**config.mk**
```make
export PLATFORM = asap7
export DESIGN_NAME = seq_mul_cell
export DESIGN_NICKNAME = d
export VERILOG_FILES = /design/src/rtl/seq_mul_cell.sv
export SDC_FILE = /design/constraint.sdc
export NUM_CORES = 1
export LEC_CHECK = 0
export ABC_CLOCK_PERIOD_IN_PS = 330
export BUFFER_PORTS_ARGS = -buffer_cell BUFx4_ASAP7_75t_R
export CORE_AREA = 1 1 8.5 8.7
export CORNER = TC
export DETAILED_ROUTE_END_ITERATION = 10
export DIE_AREA = 0 0 9.5 9.7
export HOLD_SLACK_MARGIN = 2.0
export MAX_ROUTING_LAYER = M5
export PLACE_DENSITY = 0.9
export REMOVE_ABC_BUFFERS = 1
export SETUP_SLACK_MARGIN = 2.0
export SLEW_MARGIN = 20
export SYNTH_ARGS = -nofsm -noshare
export SYNTH_HDL_FRONTEND = slang
export SYNTH_SLANG_ARGS = --single-unit
```
**constraint.sdc**
```tcl
# times in ps, capacitances in fF
create_clock -name CLK -period 330 [get_ports CLK]
set_input_delay 66 -clock CLK [delete_from_list [all_inputs] [get_ports CLK]]
set_output_delay 66 -clock CLK [all_outputs]
set_load 3 [all_outputs]
```
**src/rtl/seq_mul_cell.sv**
```systemverilog
// Multi-cycle unsigned shift-add multiplier with valid/ready handshakes.
// It takes one operand pair at a time and always spends WIDTH_B cycles on it.
module seq_mul_cell #(
    parameter int WIDTH_A = 4,
    parameter int WIDTH_B = 4
) (
    input  logic                       CLK,
    input  logic                       RST,
    input  logic                       IN_VALID,
    output logic                       IN_READY,
    input  logic [WIDTH_A-1:0]         A,
    input  logic [WIDTH_B-1:0]         B,
    output logic                       OUT_VALID,
    input  logic                       OUT_READY,
    output logic [WIDTH_A+WIDTH_B-1:0] C
);

    localparam int PW = WIDTH_A + WIDTH_B;
    localparam int CW = $clog2(WIDTH_B + 1);
    localparam logic [CW-1:0] LAST = CW'(WIDTH_B - 1);

    typedef enum logic [1:0] {
        IDLE = 2'd0,
        RUN  = 2'd1,
        DONE = 2'd2
    } state_t;

    // Handshake rule: a transfer happens on a rising edge where valid and
    // ready are both high; valid must be held until that edge.
    state_t          state_q;
    logic            in_ready_q;
    logic            out_valid_q;
    logic [PW-1:0]   c_q;
    logic [PW-1:0]   acc_q;
    logic [PW-1:0]   acc_d;
    logic [PW-1:0]   mcand_q;
    logic [WIDTH_B-1:0] mult_q;
    logic [CW-1:0]   count_q;

    always_comb begin
        acc_d = acc_q;
        if (mult_q[0]) begin
            acc_d = acc_q + mcand_q;
        end
    end

    always_ff @(posedge CLK or posedge RST) begin
        if (RST) begin
            state_q     <= IDLE;
            in_ready_q  <= 1'b1;
            out_valid_q <= 1'b0;
            c_q         <= '0;
            acc_q       <= '0;
            mcand_q     <= '0;
            mult_q      <= '0;
            count_q     <= '0;
        end else begin
            case (state_q)
                IDLE: begin
                    if (IN_VALID && in_ready_q) begin
                        mcand_q    <= PW'(A);
                        mult_q     <= B;
                        acc_q      <= '0;
                        count_q    <= '0;
                        in_ready_q <= 1'b0;
                        state_q    <= RUN;
                    end
                end
                RUN: begin
                    acc_q   <= acc_d;
                    mcand_q <= mcand_q << 1;
                    mult_q  <= mult_q >> 1;
                    count_q <= count_q + CW'(1);
                    // The final partial product goes straight into C so it is
                    // valid in the same cycle OUT_VALID rises.
                    if (count_q == LAST) begin
                        c_q         <= acc_d;
                        out_valid_q <= 1'b1;
                        state_q     <= DONE;
                    end
                end
                DONE: begin
                    if (OUT_READY) begin
                        out_valid_q <= 1'b0;
                        in_ready_q  <= 1'b1;
                        state_q     <= IDLE;
                    end
                end
                default: begin
                    out_valid_q <= 1'b0;
                    in_ready_q  <= 1'b1;
                    state_q     <= IDLE;
                end
            endcase
        end
    end

    assign IN_READY  = in_ready_q;
    assign OUT_VALID = out_valid_q;
    assign C         = c_q;

endmodule

```
# --- Word level (Yosys, flattened, before mapping) ---
# Index checks and enable logic that the tools add are counted.
# W data, S select, Z words.
op_classes:
  addsub: 2
  n_eq_ne: 6
  mux: 19
  n_bitwise: 2
  n_reduce_logical: 8
ops:
  columns: ["op", "count"]
  rows:
  - ["$pmux W8 S2", 2]
  - ["$mux W8", 3]
  - ["$reduce_and A3 Y1", 3]
  - ["$add A8 B8 Y8", 1]
  - ["$pmux W4 S2", 1]
  - ["$mux W2", 3]
  - ["$ne A2 B2 Y1 const B", 3]
  - ["$pmux W1 S3", 2]
  - ["$pmux W2 S3", 1]
  - ["$pmux W3 S2", 1]
  - ["$mux W1", 4]
  - ["$mux W4", 1]
  - ["$reduce_and A2 Y1", 2]
  - ["$add A3 B1 Y3 const B", 1]
  - ["$eq A3 B2 Y1 const B", 1]
  - ["$mux W3", 1]
  - ["$eq A2 B1 Y1 const B", 1]
  - ["$eq A2 B2 Y1 const B", 1]
  - ["$logic_not A2 Y1", 1]
  - ["$not A1 Y1", 2]
  - ["$reduce_bool A2 Y1", 1]
  - ["$logic_and A1 B1 Y1", 1]
totals:
  register_bits: 35
  inputBits: 12
  output_inout_bits: 10
  wordCells: 45

# --- Logic depth before layout (Yosys ltp) ---
# Gate-level depths: netlist of run 1.
depth:
  depth_word: 3
  ltp_mapped: 8
  depth_no_buf: 8

# --- Worst setup path after synthesis of run 1 ---
# Ideal clock, no wire load.
synth_path:
  kind: "register to register"
  startpoint: "register mcand_q[0]"
  endpoint: "register c_q[6] (netlist: C[6])"
  setup_time_ps: 8.8
  arrival_time_ps: 303.6
  required_ps: 321.2
  setup_slack_ps: 17.7
  stages_incl_launch_ff: 9
  path_buffers: 0
  period_less_slack_ps: 312.3
  path_cell_list: "DFFASRHQNx1 -> NOR2x1 -> FAx1 -> MAJx2 -> OA221x2 -> OR3x1 -> AOI21x1 -> XNOR2x2 -> AO21x1"
synth_between:
  elab_chain_len: 2
synth_rtl:
  columns: ["item", "line", "text"]
  rows:
  - ["start, declared", "36", "logic [PW-1:0] mcand_q;"]
  - ["start signal, assigned", "61", "mcand_q <= PW'(A);"]
  - ["start signal, assigned", "71", "mcand_q <= mcand_q << 1;"]
  - ["$add A8 B8 Y8", "43", "acc_d = acc_q + mcand_q;"]
  - ["$mux W8", "42", "if (mult_q[0]) begin"]
  - ["end signal, assigned", "52", "c_q <= '0;"]
  - ["end signal, assigned", "77", "c_q <= acc_d;"]
  - ["end, declared", "33", "logic [PW-1:0] c_q;"]
# Every way passes these cells.
# A chain may end at the register's enable or synchronous reset.

# --- Worst setup path in the final report of run 1 ---
layout_path:
  startpoint: "register acc_q[1]"
  endpoint: "register c_q[6] (netlist: C[6])"
layout_between:
  elab_chain_len: 2
layout_rtl:
  columns: ["item", "line", "text"]
  rows:
  - ["start, declared", "34", "logic [PW-1:0] acc_q;"]
  - ["start signal, assigned", "53", "acc_q <= '0;"]
  - ["start signal, assigned", "63", "acc_q <= '0;"]
  - ["start signal, assigned", "70", "acc_q <= acc_d;"]
  - ["$add A8 B8 Y8", "43", null]
  - ["$mux W8", "42", null]
# Every way passes these cells.

==> results.ini, run 1 <==
[critical_path]
start_kind = register
cp.required_ps = 367
worst-path-max-fanout = 3
critPathKind = reg2reg
worstPathArrival_ps = 355
rr_startpoint = acc_q[1]
crit_start = acc_q[1]
end_kind = register

[yosys]
netlist.area_leader.share_pct = 41.9
synth_comb_area_leader = compound AO/OA/AOI/OAI gates
async_reset_ff_share_pct = 100
synth_cell_types = 37
synth_area_leaders = DFFASRHQNx1 (42%), OAI21x1 (4.4%), INVx1 (3.9%), OA211x2 (3.7%), AND2x2 (3.6%)
synth-adder-area-share_pct = 2.30
synth_xor_area_share_pct = 5.16
yosys.area_share.simple_pct = 15.7
yosysSeqAreaShare_pct = 41.9
synth_top_area_cell = DFFASRHQNx1
synth_flop_cell = DFFASRHQNx1
ys_ff_latch = 35
ys.warnings.count = 1
syn_area_per_cell_sq_um = 0.145
synth_area_sq_um = 31.7
synthCells = 218
synth_compound_area_share_pct = 26.3

[floorplanning]
die_w_um = 9.50
coreArea_sq_um = 56.3
die_area_sq_um = 92.2
io_pins = 22
die_h_um = 9.70
initial_core_util_pct = 56.2
rows = 28

[power]
vdd_drop_max_v = 0.00466
powerDensity_mw_per_mm2 = 23000
p_leak_uw = 0.0249

[cells_and_area]
area_growth_syn_to_layout_pct = 17.6
insertedDiodeCount = 0
fin_area_sq_um = 37.2
fin_nets = 286
drive_gt1_share_pct = 34.3

[clocking]
cts-buffers-inserted = 5
clk_latency_ps = 56
root_buffer = BUFx2
postCtsSetupBuffers = 0
clkTransAtPathRegs_ps = 41
h-tree-depth = 2
cts_max_path_buffers = 2
clkSinkCount = 35
cts_tree = done
post_cts_resized = 0
cts_hold_buffers = 0

[route]
dr.pass1.iters = 2
m3_length_um = 300
drt-initial-drc-count = 44
wirelength_m2_um = 190
wl_um = 561
dr.max_layer_used = M5
postRouteAntennaNets = 0
drcViolationCount = 0
vias_per_cell = 6.57
route.m4.wl_um = 57
vias = 2168
wl_per_cell_um = 1.70

[flow_run]
max_cap_viol_count = 0

[sta]
finalSetupViolCount = 0
finClkSkew_ps = 7.59
rsz0062_at_grt = no
fin_ws_ps = 12.3
slew_headroom_pct = 52.9
hold_viol = 0
maxSlewViolCount = 0
finalCritPeriodShare_pct = 96.3
timing.fmax_mhz = 3150
period_minus_slack_ps = 318
worst_pin_slew_ps = 151

[grt]
grt_usage_pct = 10.4
grt_pass1_vias = 1976
grt_pass1_wl_um = 933
grt_max_degree = 27
grt_overflow_total = 0

[placement]
dp_hpwl_um = 405
dp_slack_ps = 21.3
gp_congestion = 0.586
portBuffers = 21
place_area_sq_um = 36.5

[hold_path]
hp-start = B[3]
hold_path_class = in2reg

[status]
status = finished clean

final cells by class:
type                    count  area, sq um
tie cells                  35         1.53
multi-input cells         137         15.6
inverters                  28         1.22
repair buffers             31         3.19
flip-flops and latches     35         13.3
clock inverters             2        0.175
clock buffers               6        0.569
fillers                   294         19.1
well taps                  56         1.63
cells in the mapped netlist, types with 3 or more instances:
cell	n
AND2x2	13
AND3x1	4
AO21x1	13
AO32x1	4
AOI211x1	3
AOI21x1	9
BUFx2	13
BUFx6f	3
DFFASRHQNx1	35
INVx1	28
MAJx2	4
NAND2x1	9
NOR2x1	9
OA211x2	10
OA21x2	6
OAI21x1	12
OR2x2	5
OR3x1	9
XNOR2x2	6
power breakdown:
part	internal (uW)	total (uW)	switching, uW
Sequential	204	274	69.8
Clock	31.3	77.8	46.6
Combinational	265	505	239
kinds of logic after synthesis:
logic type      Yosys count
other cells               1
simple gates             54
buf+inv                  45
xor+xnor                 10
flops                    35
fa+ha+maj                 5
compound gates           68
per-layer routing:
metal / global-route usage [%] / vias up
M1: - / 802
M2: 17.5 / 1187
M3: 16.9 / 160
M4: 2.03 / 19
M5: 2.02 / 0
M6: - / 0
M7: - / -
final timing paths:
kind | endpoint | slack [ps] | cells after the start
worst max-delay path | C[6] | 12 | 8
worst max register to register | C[6] | 12 | 8
worst min-delay path | mult_q[3] | 33 | 2
min in group asynchronous | acc_q[7] | 50 | 2
worst min register to register | mult_q[1] | 54 | 1
max in group asynchronous | mcand_q[2] | 193 | 3
through the flow:
step | instances | TNS (ps) | utilization (%) | power (uW) | hold WS (ps)
floorplan | 235 | -7.77 | - | 681 | 55.1
global placement | 322 | 0 | 64.8 | 770 | 55.6
detailed placement | 322 | 0 | 64.8 | 780 | 56.8
CTS | 330 | 0 | 66.1 | 856 | 34.2
global route | 330 | 0 | 66.1 | 887 | 29.7
finish | 330 | 0 | 66.1 | 856 | 32.8
cell usage in the layout (no fill, tap or decap), types with 2 or more instances in the layout:
cell type and n:
DFFASRHQNx1 35, TIEHIx1 35, INVx1 28, BUFx4 21, AND2x2 13, AO21x1 13
OAI21x1 12, OA211x2 10, NAND2x1 9, OR3x1 9, NOR2x1 9, AOI21x1 9
BUFx3 7, XNOR2x2 6, OA21x2 6, OR2x2 5, BUFx2 5, MAJx2 4
AND3x1 4, AO32x1 4, AOI211x1 3, BUFx6f 3, XNOR2x1 2, NOR3x1 2
XOR2x2 2, AO22x1 2, AO211x2 2
critical path, stage by stage, from the launching register on:
cell,delay (ps)
DFFASRHQNx1,70
INVx1,26
FAx1,31
MAJx2,39
OA221x2,36
OR3x1,32
AOI21x1,20
XNOR2x2,28
AO21x1,18
sequential cells by signal (all words and copies together) (netlist names):
name / count
C: 8
IN_READY: 1
count_q: 3
acc_q: 8
OUT_VALID: 1
state_q: 2
mcand_q: 8
mult_q: 4
(Power assumes the default switching activity.)
==> inputs of run 2 (changes only) <==
==> constraint.sdc (replaced) <==
# times in ps, capacitances in fF
create_clock -name CLK -period 330 [get_ports CLK]
set_input_delay 99 -clock CLK [delete_from_list [all_inputs] [get_ports CLK]]
set_output_delay 99 -clock CLK [all_outputs]
set_load 3 [all_outputs]
==> results.ini, run 2 (synthesized netlist as in run 1, its figures left out) <==
[placement]
place_area_sq_um = 36.4
dp_hpwl_um = 402
portBuffers = 21
gp_congestion = 0.570
place_inst = 322

[cells_and_area]
fin_area_sq_um = 37.2
fin_nets = 286
insertedDiodeCount = 0
finalNonFillerCells = 329
drive_gt1_share_pct = 34.1
final_cell_mix = DFFASRHQNx1 (35), TIEHIx1 (35), INVx1 (28), BUFx4 (21)
area_growth_syn_to_layout_pct = 17.5

[route]
m3_length_um = 301
dr.pass1.iters = 2
wl_um = 571
route.m4.wl_um = 59
vias = 2136
dr.max_layer_used = M5
drcViolationCount = 0
postRouteAntennaNets = 0
wirelength_m2_um = 196
vias_per_cell = 6.49
wl_per_cell_um = 1.74
drt-initial-drc-count = 31

[grt]
grt_overflow_total = 0
grt_max_degree = 36
grt_pass1_wl_um = 944
grt_pass1_vias = 2082
grt_usage_pct = 10.4

[sta]
maxSlewViolCount = 0
period_minus_slack_ps = 314
finalSetupViolCount = 0
finClkSkew_ps = 5.87
finalCritPeriodShare_pct = 95.2
rsz0062_at_grt = no
worst_pin_slew_ps = 117
timing.fmax_mhz = 3180
hold_viol = 0
whs_ps = 49.6
slew_headroom_pct = 63.5

[floorplanning]
die_area_sq_um = 92.2
rows = 28
coreArea_sq_um = 56.3
die_h_um = 9.70
die_w_um = 9.50
initial_core_util_pct = 56.2
io_pins = 22

[critical_path]
r2r-end = C[6]
worst-path-max-fanout = 3
start_kind = register
ff2ff_path_depth = 8
critPathKind = reg2reg
reg2reg_slack_ps = 16
worstPathArrival_ps = 352
end_kind = register
rr_startpoint = acc_q[1]
cp.required_ps = 368

[power]
vdd_drop_max_v = 0.00479
powerDensity_mw_per_mm2 = 23100
p_leak_uw = 0.0248
totalPowerFinal_uw = 859

[clocking]
clkTransAtPathRegs_ps = 34
cts_hold_buffers = 0
postCtsSetupBuffers = 0
cts_tree = done
h-tree-depth = 2
root_buffer = BUFx2
post_cts_resized = 0
clk_latency_ps = 53
clkSinkCount = 35
cts_max_path_buffers = 2
cts-buffers-inserted = 5

[hold_path]
worst_hold_path.endpoint = mult_q[0]
hold_path_class = reg2reg
hp-start = mult_q[1]
holdPathStages = 1

[status]
status = finished clean

[flow_run]
max_cap_viol_count = 0

==> run 2: cell types whose count changed in the layout (fill, tap and decap cells not counted) <==
cell / change
BUFx3: +1
BUFx6f: -1
BUFx8: +1
INVx3: -1
INVx5: -1
==> run 2: routing by layer <==
layer  track usage, %  up-vias
M7                  -        -
M6                  -        0
M5               1.98        0
M4               2.07       21
M3               17.4      138
M2               17.1     1175
M1                  -      802
==> run 2: per-stage QoR <==
step / util (%) / setup slack, ps / TNS (ps)
2_1_floorplan: - / -7.77 / -7.77
3_3_place_gp: 64.7 / 26.6 / 0
3_5_place_dp: 64.7 / 19.5 / 0
4_1_cts: 66.0 / 16.7 / 0
5_1_grt: 66.0 / 7.83 / 0
6_report: 66.0 / 15.9 / 0
==> run 2: worst max-delay path by stage <==
stage | from | to | slack, ps | cells after the start
floorplan | state_q[0] | C[1] | -8 | 5
global placement | acc_q[1] | C[6] | 27 | 8
detailed placement | acc_q[1] | C[6] | 20 | 8
CTS | acc_q[1] | C[6] | 17 | 8
global route | acc_q[1] | C[6] | 8 | 8
finish | acc_q[1] | C[6] | 16 | 8
==> run 2: power breakdown <==
part | switching (uW) | internal, uW | leakage [uW]
clock network | 41.7 | 38.2 | 0.000887
logic | 240 | 265 | 0.0180
registers | 69.8 | 204 | 0.00588
==> run 2: final cells by class <==
| type | instances | area (sq um) |
|---|---|---|
| clock buffer | 7 | 0.744 |
| fill | 281 | 19.2 |
| multi-input combinational | 137 | 15.6 |
| tie | 35 | 1.53 |
| inverter | 28 | 1.22 |
| sequential | 35 | 13.3 |
| timing repair buffer | 31 | 3.13 |
| tap | 56 | 1.63 |
==> run 2: worst max-delay path, cell delays in order (launching register included) <==
cell	delay (ps)
DFFASRHQNx1	68
INVx1	26
FAx1	31
MAJx2	39
OA221x2	36
OR3x1	33
AOI21x1	21
XNOR2x2	29
AO21x1	18
==> inputs of run 3 (changes only) <==
--- a/config.mk
+++ b/config.mk
@@ -13,7 +13,7 @@
 export DIE_AREA = 0 0 9.5 9.7
 export HOLD_SLACK_MARGIN = 2.0
 export MAX_ROUTING_LAYER = M5
-export PLACE_DENSITY = 0.9
+export PLACE_DENSITY_LB_ADDON = 0.25
 export REMOVE_ABC_BUFFERS = 1
 export SETUP_SLACK_MARGIN = 2.0
 export SLEW_MARGIN = 20
==> results.ini, run 3 (synthesized netlist as in run 1, its figures left out) <==
[status]
status = finished clean

[floorplanning]
rows = 28
coreArea_sq_um = 56.3
io_pins = 22
die_h_um = 9.70
die_area_sq_um = 92.2
initial_core_util_pct = 56.2
die_w_um = 9.50

[cells_and_area]
final_cell_mix = DFFASRHQNx1 (35), TIEHIx1 (35), INVx1 (28), BUFx4 (21)
multi_input_comb_area_sq_um = 15.6
utilization_pct = 65.7
fin_nets = 288
area_growth_syn_to_layout_pct = 16.9
finalNonFillerCells = 331
insertedDiodeCount = 0
drive_gt1_share_pct = 34.5
n_fill_cell = 325
regArea_sq_um = 13.3

[clocking]
clk_latency_ps = 51
cts_tree = done
root_buffer = BUFx2
cts_hold_buffers = 0
clkSinkCount = 35
clkTransAtPathRegs_ps = 32
h-tree-depth = 2
cts-buffers-inserted = 5
postCtsSetupBuffers = 0
post_cts_resized = 0
cts_max_path_buffers = 2

[sta]
finalCritPeriodShare_pct = 94.9
timing.fmax_mhz = 3190
worst_pin_slew_ps = 102
maxSlewViolCount = 0
slew_headroom_pct = 68.1
finClkSkew_ps = 4.06
hold_viol = 0
finalSetupViolCount = 0
tns_ps = 0
rsz0062_at_grt = no
period_minus_slack_ps = 313

[route]
drt-initial-drc-count = 47
vias_per_cell = 6.14
vias = 2032
wl_um = 477
dr.pass1.iters = 3
wl_per_cell_um = 1.44
drcViolationCount = 0
postRouteAntennaNets = 0

[critical_path]
reg2reg_slack_ps = 17
end_kind = register
start_kind = register
worstPathArrival_ps = 348
cp.required_ps = 364
worst-path-max-fanout = 3
critPathKind = reg2reg

[grt]
grt_usage_pct = 8.97
grt_overflow_total = 0
grt_pass1_wl_um = 845
grt_max_degree = 36
grt_pass1_vias = 1891

[flow_run]
max_cap_viol_count = 0

[placement]
portBuffers = 21
place_inst = 324
dp_hpwl_um = 360
gp_congestion = 0.542

[power]
powerDensity_mw_per_mm2 = 22400
vdd_drop_max_v = 0.00488
p_leak_uw = 0.0244
totalPowerFinal_uw = 830

[hold_path]
hold_path_class = reg2reg

-- run 3: layer usage --
| metal | global-route usage, % | routed length (um) | share of wire (%) | vias up |
|---|---|---|---|---|
| M7 | - | 0 | 0 | - |
| M5 | 1.89 | 11 | 2.3 | 0 |
| M1 | - | - | - | 806 |
| M4 | 1.98 | 41 | 8.6 | 13 |
| M3 | 13.1 | 233 | 49 | 82 |
| M6 | - | 0 | 0 | 0 |
| M2 | 16.8 | 191 | 40 | 1131 |
-- run 3: power breakdown --
part / leakage, uW / switching (uW) / internal [uW]
Combinational: 0.0180 / 231 / 266
Sequential: 0.00588 / 69.1 / 204
Clock: 0.000486 / 40.2 / 19.7
Total: 0.0244 / 341 / 489
-- run 3: path summary, 6_finish.rpt --
check | cells after the start | to | from
max | 8 | C[6] | acc_q[1]
min | 1 | mult_q[0] | mult_q[1]
max reg2reg | 8 | C[6] | acc_q[1]
min reg2reg | 1 | mult_q[0] | mult_q[1]
max in group asynchronous | 3 | IN_READY | RST
min in group asynchronous | 3 | OUT_VALID | RST
-- run 3: final cells by class --
cell class / count / area share [%]
multi-input cells: 137 / 42.3
flip-flops and latches: 35 / 35.9
repair buffers: 33 / 8.63
well taps: 56 / 4.41
tie cells: 35 / 4.14
inverters: 28 / 3.31
clock buffers: 6 / 1.18
clock inverters: 1 / 0.197
-- run 3: through the flow --
stage	hold slack (ps)	setup slack, ps	area, sq um
after detailed placement	57.1	22.1	36.5
after CTS	55.4	16.2	37.0
after global placement	56.8	25.0	36.5
after global routing	58.6	4.12	37.0
after floorplan	55.1	-7.77	31.7
final	55.6	16.7	37.0
-- run 3: critical path, cell delays in order, from the launching register on --
cell and delay, ps:
DFFASRHQNx1 68, INVx1 25, FAx1 30, MAJx2 38, OA221x2 36, OR3x1 32, AOI21x1 20, XNOR2x2 28
AO21x1 18
